## src/rtl/sdram_memtest_master.sv

```systemverilog
// Avalon-MM SDRAM memory tester: writes an address-XOR-seed pattern to num_words
// words, reads them back with up to MAX_PENDING pipelined reads, and reports mismatches.
module sdram_memtest_master #(
  parameter int ADDR_W      = 25,
  parameter int MAX_PENDING = 4
) (
  input  logic              clk_clk,
  input  logic              reset_reset,
  input  logic              start,
  input  logic [ADDR_W-1:0] num_words,
  input  logic [15:0]       seed,
  output logic [ADDR_W-1:0] avm_address,
  output logic              avm_read,
  output logic              avm_write,
  output logic [15:0]       avm_writedata,
  output logic [1:0]        avm_byteenable,
  input  logic              avm_waitrequest,
  input  logic [15:0]       avm_readdata,
  input  logic              avm_readdatavalid,
  output logic              busy,
  output logic              done,
  output logic              pass,
  output logic [15:0]       error_count,
  output logic [ADDR_W-1:0] first_err_addr
);

  localparam int CW = ADDR_W + 1;
  localparam int OW = $clog2(MAX_PENDING + 1);

  typedef enum logic [2:0] {
    S_IDLE  = 3'd0,
    S_WRITE = 3'd1,
    S_READ  = 3'd2,
    S_DRAIN = 3'd3,
    S_DONE  = 3'd4
  } state_t;

  state_t            state_q, state_d;
  logic [CW-1:0]     num_q, num_d, wr_cnt_q, wr_cnt_d, rd_cnt_q, rd_cnt_d, chk_cnt_q, chk_cnt_d;
  logic [15:0]       seed_q, seed_d, wdata_q, wdata_d, err_q, err_d;
  logic [OW-1:0]     out_q, out_d;
  logic [ADDR_W-1:0] addr_q, addr_d, first_q, first_d;
  logic              rd_q, rd_d, wr_q, wr_d, busy_q, busy_d, done_q, done_d, pass_q, pass_d;
  logic              wr_acc, rd_acc, rdv_ok;
  logic [CW-1:0]     wr_inc, rd_inc;

  function automatic logic [15:0] pattern_f(input logic [15:0] addr_lo, input logic [15:0] sd);
    return addr_lo ^ sd;
  endfunction

  assign wr_acc = wr_q && !avm_waitrequest;
  assign rd_acc = rd_q && !avm_waitrequest;
  assign wr_inc = wr_cnt_q + CW'(1);
  assign rd_inc = rd_cnt_q + CW'(1);
  // Read data only counts while a read is actually outstanding, so stray beats are dropped.
  assign rdv_ok = avm_readdatavalid && (state_q == S_READ || state_q == S_DRAIN) &&
                  (out_q != {OW{1'b0}}) && (chk_cnt_q < num_q);

  // Next-state and next-output computation for the whole test sequence.
  always_comb begin
    state_d = state_q;  num_d = num_q;  seed_d = seed_q;
    wr_cnt_d = wr_cnt_q;  rd_cnt_d = rd_cnt_q;  chk_cnt_d = chk_cnt_q;
    addr_d = addr_q;  rd_d = rd_q;  wr_d = wr_q;  wdata_d = wdata_q;
    busy_d = busy_q;  done_d = 1'b0;  pass_d = pass_q;  err_d = err_q;  first_d = first_q;

    case ({rd_acc, rdv_ok})
      2'b10:   out_d = out_q + OW'(1);
      2'b01:   out_d = out_q - OW'(1);
      default: out_d = out_q;
    endcase

    if (rdv_ok) begin
      chk_cnt_d = chk_cnt_q + CW'(1);
      if (avm_readdata != pattern_f(chk_cnt_q[15:0], seed_q)) begin
        if (err_q != 16'hFFFF) err_d = err_q + 16'd1;
        else                   err_d = err_q;
        if (err_q == 16'h0000) first_d = chk_cnt_q[ADDR_W-1:0];
        else                   first_d = first_q;
      end else begin
        err_d = err_q;
      end
    end else begin
      chk_cnt_d = chk_cnt_q;
    end

    case (state_q)
      S_IDLE: begin
        if (start) begin
          seed_d   = seed;
          num_d    = {1'b0, num_words};
          wr_cnt_d = {CW{1'b0}};
          rd_cnt_d = {CW{1'b0}};
          chk_cnt_d = {CW{1'b0}};
          out_d    = {OW{1'b0}};
          addr_d   = {ADDR_W{1'b0}};
          err_d    = 16'h0000;
          first_d  = {ADDR_W{1'b0}};
          busy_d   = 1'b1;
          if (num_words == {ADDR_W{1'b0}}) begin
            state_d = S_DONE;
            done_d  = 1'b1;
            pass_d  = 1'b1;
          end else begin
            state_d = S_WRITE;
            wr_d    = 1'b1;
            wdata_d = seed;
            pass_d  = 1'b0;
          end
        end else begin
          state_d = S_IDLE;
        end
      end
      S_WRITE: begin
        if (wr_acc) begin
          wr_cnt_d = wr_inc;
          if (wr_inc == num_q) begin
            wr_d    = 1'b0;
            rd_d    = 1'b1;
            addr_d  = {ADDR_W{1'b0}};
            state_d = S_READ;
          end else begin
            addr_d  = wr_inc[ADDR_W-1:0];
            wdata_d = pattern_f(wr_inc[15:0], seed_q);
          end
        end else begin
          wr_d = 1'b1;
        end
      end
      S_READ: begin
        if (rd_acc) begin
          rd_cnt_d = rd_inc;
          if (rd_inc == num_q) begin
            rd_d    = 1'b0;
            state_d = S_DRAIN;
          end else begin
            addr_d = rd_inc[ADDR_W-1:0];
            rd_d   = (out_d < OW'(MAX_PENDING));
          end
        end else begin
          rd_d = (out_d < OW'(MAX_PENDING));
        end
      end
      S_DRAIN: begin
        // Pass uses err_d so a mismatch on the last beat is reflected.
        if (out_d == {OW{1'b0}}) begin
          state_d = S_DONE;
          done_d  = 1'b1;
          pass_d  = (err_d == 16'h0000);
        end else begin
          state_d = S_DRAIN;
        end
      end
      S_DONE: begin
        state_d = S_IDLE;
        busy_d  = 1'b0;
      end
      default: begin
        state_d = S_IDLE;
        busy_d  = 1'b0;
        rd_d    = 1'b0;
        wr_d    = 1'b0;
      end
    endcase
  end

  // State and registered outputs with synchronous reset.
  always_ff @(posedge clk_clk) begin
    if (reset_reset) begin
      state_q <= S_IDLE;  num_q <= {CW{1'b0}};  seed_q <= 16'h0000;
      wr_cnt_q <= {CW{1'b0}};  rd_cnt_q <= {CW{1'b0}};  chk_cnt_q <= {CW{1'b0}};
      out_q <= {OW{1'b0}};  addr_q <= {ADDR_W{1'b0}};  rd_q <= 1'b0;  wr_q <= 1'b0;
      wdata_q <= 16'h0000;  busy_q <= 1'b0;  done_q <= 1'b0;  pass_q <= 1'b0;
      err_q <= 16'h0000;  first_q <= {ADDR_W{1'b0}};
    end else begin
      state_q <= state_d;  num_q <= num_d;  seed_q <= seed_d;
      wr_cnt_q <= wr_cnt_d;  rd_cnt_q <= rd_cnt_d;  chk_cnt_q <= chk_cnt_d;
      out_q <= out_d;  addr_q <= addr_d;  rd_q <= rd_d;  wr_q <= wr_d;
      wdata_q <= wdata_d;  busy_q <= busy_d;  done_q <= done_d;  pass_q <= pass_d;
      err_q <= err_d;  first_q <= first_d;
    end
  end

  assign avm_address    = addr_q;
  assign avm_read       = rd_q;
  assign avm_write      = wr_q;
  assign avm_writedata  = wdata_q;
  assign avm_byteenable = 2'b11;
  assign busy           = busy_q;
  assign done           = done_q;
  assign pass           = pass_q;
  assign error_count    = err_q;
  assign first_err_addr = first_q;

endmodule

```

## config.mk

```make
export PLATFORM = asap7
export DESIGN_NAME = sdram_memtest_master
export DESIGN_NICKNAME = d
export VERILOG_FILES = /design/src/rtl/sdram_memtest_master.sv
export SDC_FILE = /design/constraint.sdc
export NUM_CORES = 1
export LEC_CHECK = 0
export BUFFER_PORTS_ARGS = -buffer_cell BUFx2_ASAP7_75t_R
export CAP_MARGIN = 20
export CORE_UTILIZATION = 37
export CORNER = WC
export CTS_CLUSTER_SIZE = 14
export DETAILED_ROUTE_END_ITERATION = 16
export REMOVE_ABC_BUFFERS = 1
export SYNTH_ARGS = -nofsm -noshare
export SYNTH_HDL_FRONTEND = slang
export SYNTH_SLANG_ARGS = --single-unit
```

## constraint.sdc

```tcl
# times in ps, capacitances in fF
create_clock -name clk_clk -period 950 [get_ports clk_clk]
set_input_delay 142.5 -clock clk_clk [delete_from_list [all_inputs] [get_ports clk_clk]]
set_output_delay 142.5 -clock clk_clk [all_outputs]
set_load 2 [all_outputs]
```

==> results of run 1 <==
logic make-up after synthesis:
| kind of cell | Yosys count | synth area share |
|---|---|---|
| simple gates | 512 | 0.235 |
| xor+xnor | 153 | 0.121 |
| compound gates | 371 | 0.213 |
| flops | 212 | 0.306 |
| other cells | 1 | 0.000216 |
| buf+inv | 417 | 0.125 |
sequential cells by signal (all words and copies together), names as in the netlist:
| name | flops |
|---|---|
| avm_address | 25 |
| avm_read | 1 |
| avm_write | 1 |
| avm_writedata | 16 |
| busy | 1 |
| chk_cnt_q | 26 |
| done | 1 |
| error_count | 16 |
| first_err_addr | 25 |
| num_q | 25 |
| out_q | 3 |
| pass | 1 |
| rd_cnt_q | 26 |
| seed_q | 16 |
| state_q | 3 |
| wr_cnt_q | 26 |
cell type report:
type | count | area [sq um] | area share
tie | 2 | 0.0875 | 0.000418
tap | 172 | 5.02 | 0.0240
clock inverter | 1 | 0.350 | 0.00167
sequential | 212 | 61.8 | 0.295
inverter | 191 | 8.38 | 0.0401
clock buffer | 19 | 5.66 | 0.0270
multi-input combinational | 1036 | 115 | 0.550
timing repair buffer | 174 | 12.9 | 0.0615
metal layers:
layer	wire length (um)	share of wire	vias to the layer above
M1	-	-	5473
M2	2090	0.42	7970
M3	2370	0.48	779
M4	403	0.081	119
M5	126	0.025	0
M6	0	0	0
M7	0	0	-
worst register-to-register path, stage by stage, from the launching register on:
cell	delay, ps
DFFHQNx1	97
OR5x1	87
OR4x1	115
NOR2x1	76
XNOR2x2	69
OA211x2	48
OR5x1	74
OR5x1	114
AND2x2	96
AO221x1	67
OA211x2	53
how the worst max path moves through the flow:
stage	from	to	slack (ps)	depth (start not counted)
floorplan	avm_readdata[9]	first_err_addr[0]	5	8
detailed placement	wr_cnt_q[3]	avm_address[24]	54	10
global route	wr_cnt_q[3]	avm_address[0]	30	10
CTS	wr_cnt_q[3]	avm_address[12]	50	10
finish	wr_cnt_q[3]	avm_address[24]	44	10
global placement	wr_cnt_q[3]	avm_address[24]	63	10
synth_stat cells (2+ instances only):
library cell / count
AO22x1: 19
XOR2x2: 24
AOI211x1: 3
BUFx3: 14
OR5x1: 25
OR3x1: 72
BUFx6f: 3
OAI21x1: 33
XNOR2x2: 129
NOR2x1: 55
NAND3x1: 5
DFFHQNx1: 212
AND5x1: 7
AOI21x1: 16
OA222x2: 3
NOR3x1: 10
OA21x2: 55
AND4x1: 8
INVx1: 191
AOI22x1: 10
AOI221x1: 2
AND2x2: 63
AO32x1: 4
NAND2x1: 117
OA211x2: 140
OR2x2: 48
AO221x1: 22
OAI22x1: 6
OR4x1: 37
AND3x1: 65
AO21x1: 55
BUFx2: 208
power breakdown:
group	total, W	internal [W]	switching (W)
clock network	0.000177	0.0000993	0.0000774
logic	0.000381	0.000188	0.000191
registers	0.000322	0.000278	0.0000429
through the flow:
stage                     cells  power (W)   util  hold WS [ps]
final                      1807   0.000879  0.386          71.4
after CTS                  1807   0.000882  0.386          68.5
after detailed placement   1787   0.000708  0.375          86.0
after floorplan            1441   0.000623      -          81.8
after global placement     1787   0.000706  0.375          87.6
after global routing       1807   0.000909  0.386          64.7
cell usage in the layout (no fill, tap or decap), types with 33 or more instances in the layout:
master,synthesis,layout
INVx1,191,190
AO21x1,55,54
OR3x1,72,72
BUFx2,208,169
DFFHQNx1,212,212
NAND2x1,117,117
OR4x1,37,37
AND3x1,65,65
AND2x2,63,63
OA21x2,55,55
XNOR2x2,129,129
OR2x2,48,48
NOR2x1,55,55
OAI21x1,33,33
OA211x2,140,140
==> results.ini, run 1 <==
[worst_hold_path]
min_to = seed_q[3]
hp-class = in -> reg
hold_depth = 2
min_from = seed[3]

[placement]
place_area_sq_um = 203
hpwlAfterDp_um = 3800
pre_cts_slack_ps = 54.3
place_congestion = 0.591
io_buffers = 148

[die]
die_area_sq_um = 644
rows = 86
die-width_um = 25.4
io-pin-count = 151
core_area_sq_um = 542
start_util = 0.373
die_h_um = 25.4

[synthesis]
syn_area_per_cell_sq_um = 0.121
ys_warn_count = 1
synth_cells = 1666
synth_top_area_frac = 0.306
ys_seq_area_frac = 0.306
ys_seq_elements = 212
ys_types = 37
synthArstFlopShare = 0
ys_top_cells_by_area = DFFHQNx1, XNOR2x2, OA211x2
syn_area_sq_um = 202
synth-main-ff-cell = DFFHQNx1
yosys.area.top_type = DFFHQNx1

[grt]
grt_pass1_vias = 12822
grt_pass1_wl_um = 7330
grt_start_max_net_pins = 74
grt_busiest_layer = M2
globalRouteTotalUtil = 0.0905
grtUsagem3 = 0.182
use_m2 = 0.220
gr-total-overflow = 0
use_m4 = 0.0220

[sta]
finalHoldViolCount = 0
fmax_mhz = 1100
worst_pin_slew_ps = 257
period_share = 0.953
fin_ws_ps = 44.4
rsz0062_at_grt = no
finalMaxSlewViolations = 0
final-setup-viol-count = 0
fin_tns_setup_ps = 0
skew_ps = 13.4
period_needed_ps = 906
max_slew_margin = 0.196

[route]
wire_per_inst_um = 2.76
drt_first_pass_iters = 4
drc = 0
drt-initial-drc-count = 429
drtAntennaViolNets = 0
routed_wl_um = 4990
viasPerCell = 7.94
num_vias = 14341

[finish]
final_nets = 1698
finalInstanceArea_sq_um = 209
layout-drive-gt1-share = 0.404
diodes = 0
fillers = 2606
area_delta_synth_final_pct = 3.48

[worst_setup_path]
crit_family = simple AND/OR/NAND/NOR gates
path_max_fanout = 23
critPathKind = reg -> reg
crit_path_max_incr_delay_ps = 115
r2r_slack_ps = 44
path_buf_inv = 0
crit_chain = OR5x1 > OR4x1 > NOR2x1 > XNOR2x2 > OA211x2 > OR5x1 > OR5x1 > AND2x2 > AO221x1 > OA211x2
crit_required_ps = 1063
worst_ep_arrival_time_ps = 1019
reg2reg_from = wr_cnt_q[3]
reg2reg_depth = 10
endpoint_kind = flop
cpMostUsedCell = OR5x1
critPathLaunchType = flop
r2r_end = avm_address[24]
slowest_stage = OR4x1

[clocking]
h-tree-depth = 1
cts_setup_buffers = 0
clk_latency_ps = 125
cts_tree = built
post_cts_resized = 0
cts.sinks = 212
clkTransAtPathRegs_ps = 19
cts_root_buffer = BUFx8
cts-hold-fix-buffers = 0
cts_buffers = 19
cts_buffer_depth = 3

[pwr]
p_leak_nw = 2730
ir_worst_vdd_uv = 1440
power_density_mw_per_mm2 = 4200

[run_status]
status = finished clean

[job]
max_cap_viol_count = 0

Power figures use the tool's default switching activity.
==> run 2, diff against run 1 <==
--- a/config.mk
+++ b/config.mk
@@ -5,8 +5,9 @@
 export SDC_FILE = /design/constraint.sdc
 export NUM_CORES = 1
 export LEC_CHECK = 0
+export ABC_AREA = 1
 export BUFFER_PORTS_ARGS = -buffer_cell BUFx2_ASAP7_75t_R
-export CAP_MARGIN = 20
+export CAP_MARGIN = 10
 export CORE_UTILIZATION = 37
 export CORNER = WC
 export CTS_CLUSTER_SIZE = 14
==> results.ini, run 2 <==
[clocking]
cts-hold-fix-buffers = 0
cts_tree = built
clk_latency_ps = 125
cts_buffers = 19
post_cts_resized = 0
cts.sinks = 212
cts_setup_buffers = 0
clkTransAtPathRegs_ps = 19
h-tree-depth = 1
cts_root_buffer = BUFx8
cts_buffer_depth = 3

[pwr]
p_leak_nw = 2750
ir_worst_vdd_uv = 1590
power_density_mw_per_mm2 = 5040

[synthesis]
ys_warn_count = 1
synth-main-ff-cell = DFFHQNx1
syn_area_per_cell_sq_um = 0.120
ys_seq_elements = 212
synth_cells = 1741
ys_top_cells_by_count = INVx1, NOR2x1, DFFHQNx1
ys_seq_area_frac = 0.296
ys_top_cells_by_area = DFFHQNx1, XOR2x2, NOR2x1
yosysMostFrequentCell = INVx1
syn_area_sq_um = 209
ys_types = 39
synthArstFlopShare = 0
synth_top_area_frac = 0.296
yosys.area.top_type = DFFHQNx1

[finish]
regArea_sq_um = 61.8
layout-drive-gt1-share = 0.289
top_regs = chk_cnt_q x26, rd_cnt_q x26, wr_cnt_q x26
area_delta_synth_final_pct = 7.88
mostFrequentLayoutCells = INVx1, NOR2x1, DFFHQNx1, NAND2x1, BUFx2
fillers = 2731
diodes = 0
final_nets = 1898
layout_commonest_cell = INVx1
multi_input_area_sq_um = 129
post-route-util = 0.404
stdcell_count = 2009
finalInstanceArea_sq_um = 225

[die]
die_area_sq_um = 663
die_h_um = 25.8
rows = 87
io-pin-count = 151
die-width_um = 25.8
core_area_sq_um = 557
start_util = 0.375

[placement]
hpwlAfterDp_um = 3920
io_buffers = 148
placed_cells_incl_taps = 1989
place_congestion = 0.572
place_area_sq_um = 219

[route]
viasPerCell = 7.19
wire_per_inst_um = 2.47
wl_m3_um = 2300
drc = 0
drtAntennaViolNets = 0
num_vias = 14436
wl_m2_um = 2090
drt_first_pass_iters = 5
drt-initial-drc-count = 175
routed_wl_um = 4960
dr_wl_m4_um = 437

[job]
max_cap_viol_count = 0

[sta]
max_slew_margin = 0.167
skew_ps = 13.7
worst_pin_slew_ps = 266
finalMaxSlewViolations = 0
finalHoldViolCount = 0
period_needed_ps = 799
period_share = 0.841
rsz0062_at_grt = no
worst_hold_slack_ps = 57.8
fmax_mhz = 1250
final-setup-viol-count = 0

[grt]
grt_pass1_vias = 12961
gr-total-overflow = 0
grt_pass1_wl_um = 7390
grt_start_max_net_pins = 53
globalRouteTotalUtil = 0.0879

[worst_setup_path]
crit_chain = NOR2x2 > NAND2x2 > NOR2x2 > INVx2 > NOR2x2 > NAND3x1 > INVx1 > NAND2x1 > XOR2x2 > XOR2x1 > NOR2x1 > NAND3x1 > OAI21x1 > AOI21x1 > BUFx3 > OAI21x1 > NOR2x1
cpMostUsedCell = NOR2x2
slowest_stage = DFFHQNx1
critPathLaunchType = flop
crit_path_max_incr_delay_ps = 113
critPathKind = reg -> reg
crit_required_ps = 1050
path_max_fanout = 25
endpoint_kind = flop
worst_ep_arrival_time_ps = 899

[run_status]
status = finished clean

[worst_hold_path]
hp-class = in -> reg

run 2: final timing paths:
check                startpoint                  to  slack, ps  depth (start not counted)
max                 rd_cnt_q[0]      avm_address[4]        151                         17
min                    seed[15]          seed_q[15]         58                          3
max reg2reg         rd_cnt_q[0]      avm_address[4]        151                         17
min reg2reg  first_err_addr[11]  first_err_addr[11]         83                          1
run 2: cell families (layout without fill, tap and decap cells):
| group | after synthesis | in the layout | synth area share |
|---|---|---|---|
| buffers and inverters | 336 | 429 | 0.0847 |
| other | 1 | 2 | 0.000210 |
| AOI/OAI and AO/OA | 433 | 433 | 0.225 |
| and+or+nand+nor | 608 | 608 | 0.278 |
| DFF | 212 | 212 | 0.296 |
| adders and majority gates | 1 | 1 | 0.000629 |
| xor gates and xnor gates | 150 | 150 | 0.115 |
run 2: area by class of cell:
class	instances	share of cell area
clock buffer	19	0.0251
clock inverter	1	0.00155
tie	2	0.000388
inverter	243	0.0480
sequential	212	0.275
timing repair buffer	166	0.0542
tap	174	0.0225
multi-input combinational	1192	0.574
run 2: per-stage QoR:
stage / total power (W) / setup TNS [ps] / worst slack, ps
after floorplan: 0.000879 / -488 / -34.8
after global placement: 0.000960 / 0 / 148
after detailed placement: 0.000963 / 0 / 133
after CTS: 0.00114 / 0 / 147
after global routing: 0.00118 / 0 / 115
final: 0.00114 / 0 / 151
run 2: layer usage:
layer  vias up  GRT usage  part of all wire
M1        5700          -                 -
M2        7974      0.211              0.42
M3         647      0.172              0.46
M4         115     0.0271             0.088
M5           0     0.0182             0.026
M6           0          0                 0
M7           -          0                 0
run 2: critical path, delay by kind of cell (launching register included):
family | cells | cell delay [ps]
AOI/OAI and AO/OA | 3 | 114
xor gates and xnor gates | 2 | 95
buffers and inverters | 3 | 136
DFF | 1 | 113
and+or+nand+nor | 9 | 295
run 2: report_power, final:
| part | leakage [nW] | switching (W) | internal [W] | total (W) |
|---|---|---|---|---|
| combinational | 2060 | 0.000337 | 0.000254 | 0.000593 |
| sequential | 567 | 0.0000550 | 0.000307 | 0.000363 |
| clock | 127 | 0.0000796 | 0.0000995 | 0.000179 |
| total | 2750 | 0.000471 | 0.000661 | 0.00114 |
==> run 3, diff against run 2 <==
--- a/config.mk
+++ b/config.mk
@@ -5,7 +5,7 @@
 export SDC_FILE = /design/constraint.sdc
 export NUM_CORES = 1
 export LEC_CHECK = 0
-export ABC_AREA = 1
+export ABC_AREA = 0
 export BUFFER_PORTS_ARGS = -buffer_cell BUFx2_ASAP7_75t_R
 export CAP_MARGIN = 10
 export CORE_UTILIZATION = 37
==> constraint.sdc (replaced) <==
# times in ps, capacitances in fF
create_clock -name clk_clk -period 815 [get_ports clk_clk]
set_input_delay 122.25 -clock clk_clk [delete_from_list [all_inputs] [get_ports clk_clk]]
set_output_delay 122.25 -clock clk_clk [all_outputs]
set_load 2 [all_outputs]
==> results.ini, run 3 (same netlist as run 1, synthesis figures left out) <==
[worst_hold_path]
min_from = seed[5]
min_to = seed_q[5]
hp-class = in -> reg
hold_depth = 2

[placement]
place_congestion = 0.594
hpwlAfterDp_um = 3840
io_buffers = 148
placed_cells_incl_taps = 1830

[sta]
period_needed_ps = 795
worst_pin_slew_ps = 257
fin_tns_setup_ps = 0
fmax_mhz = 1260
skew_ps = 12.5
finalMaxSlewViolations = 0
max_slew_margin = 0.197
worst_hold_slack_ps = 49.3
period_share = 0.976
finalHoldViolCount = 0
final-setup-viol-count = 0
rsz0062_at_grt = no

[clocking]
cts_buffer_depth = 3
cts.sinks = 212
cts_root_buffer = BUFx8
clk_latency_ps = 127
cts_buffers = 19
clkTransAtPathRegs_ps = 19
h-tree-depth = 1
cts_tree = built

[finish]
area_delta_synth_final_pct = 5.31
diodes = 0
layout_commonest_cell = DFFHQNx1
stdcell_count = 1851
final_nets = 1741
mostFrequentLayoutCells = DFFHQNx1, BUFx2, INVx1, OA211x2, XNOR2x2
top_regs = chk_cnt_q x26, rd_cnt_q x26, wr_cnt_q x26
layout-drive-gt1-share = 0.420

[route]
drt_first_pass_iters = 4
viasPerCell = 7.77
drtAntennaViolNets = 0
num_vias = 14381
drc = 0
wire_per_inst_um = 2.72
drt-initial-drc-count = 356
routed_wl_um = 5030

[worst_setup_path]
reg2reg_depth = 14
crit_required_ps = 931
endpoint_kind = flop
cpMostUsedCell = OR5x1
critPathKind = reg -> reg
worst_ep_arrival_time_ps = 911
slowest_stage = OR4x2
r2r_end = avm_writedata[5]
r2r_slack_ps = 20
crit_family = simple AND/OR/NAND/NOR gates
crit_chain = OR5x1 > OR4x2 > BUFx3 > BUFx2 > OA21x2 > NOR2x1 > XNOR2x2 > OR4x1 > OR5x1 > BUFx6f > OAI21x1 > BUFx4f > NAND2x1 > OA211x2
crit_path_max_incr_delay_ps = 92
critPathLaunchType = flop
path_max_fanout = 12
reg2reg_from = wr_cnt_q[3]
path_buf_inv = 4

[die]
die_h_um = 25.4
die_area_sq_um = 644
die-width_um = 25.4
io-pin-count = 151
rows = 86
core_area_sq_um = 542
start_util = 0.373

[pwr]
switchingPower_w = 0.000368
power_frac_seq = 0.356
p_sw_frac = 0.354
power_density_mw_per_mm2 = 4890
pwr-share-comb = 0.442
p_leak_nw = 2810
clkPwrFrac = 0.202
intPower_w = 0.000669
ir_worst_vdd_uv = 1810

[run_status]
status = finished clean

[grt]
globalRouteTotalUtil = 0.0913
grt_pass1_wl_um = 7400
gr-total-overflow = 0
grt_start_max_net_pins = 125
grt_pass1_vias = 13058

[job]
max_cap_viol_count = 0

## run 3: worst max path at each step
stage / startpoint / endpoint / slack, ps / depth (start not counted)
3_3_place_gp: wr_cnt_q[4] / avm_writedata[3] / 22 / 14
3_5_place_dp: wr_cnt_q[4] / avm_writedata[3] / 12 / 14
5_1_grt: wr_cnt_q[4] / avm_writedata[15] / 5 / 14
2_1_floorplan: wr_cnt_q[0] / avm_writedata[11] / -122 / 9
6_report: wr_cnt_q[3] / avm_writedata[5] / 20 / 14
4_1_cts: wr_cnt_q[3] / avm_writedata[3] / 9 / 14
## run 3: layout make-up
class,count,area [sq um]
timing repair buffer,217,16.4
sequential,212,61.8
inverter,191,8.38
clock inverter,2,0.496
multi-input combinational,1036,115
tap,172,5.02
clock buffer,19,5.66
fill,2651,329
tie,2,0.0875
## run 3: power groups by stage
stage               clock network, W  registers, W  logic [W]
floorplan                          0      0.000370   0.000356
global placement                   0      0.000377   0.000456
detailed placement                 0      0.000377   0.000459
CTS                         0.000213      0.000370   0.000461
global route                0.000222      0.000373   0.000482
finish                      0.000211      0.000370   0.000459
## run 3: layer usage
layer	track usage	wire [um]
M2	0.219	2050
M3	0.180	2350
M4	0.0265	470
M5	0.0194	155
M6	0	0
M7	0	0
## run 3: repair_timing
action | CTS | global route
setup endpoints to repair | 0 | 14
hold buffers | 0 | 0
resized for setup | 0 | 2
setup buffers | 0 | 0
## run 3: metrics by stage
stage	cell area [sq um]	worst slack (ps)	total power, W	utilization
after global routing	213	4.52	0.00108	0.393
after floorplan	185	-122	0.000726	-
after detailed placement	207	12.1	0.000836	0.382
final	213	19.7	0.00104	0.393
after CTS	213	8.61	0.00104	0.393
after global placement	207	22.4	0.000833	0.382
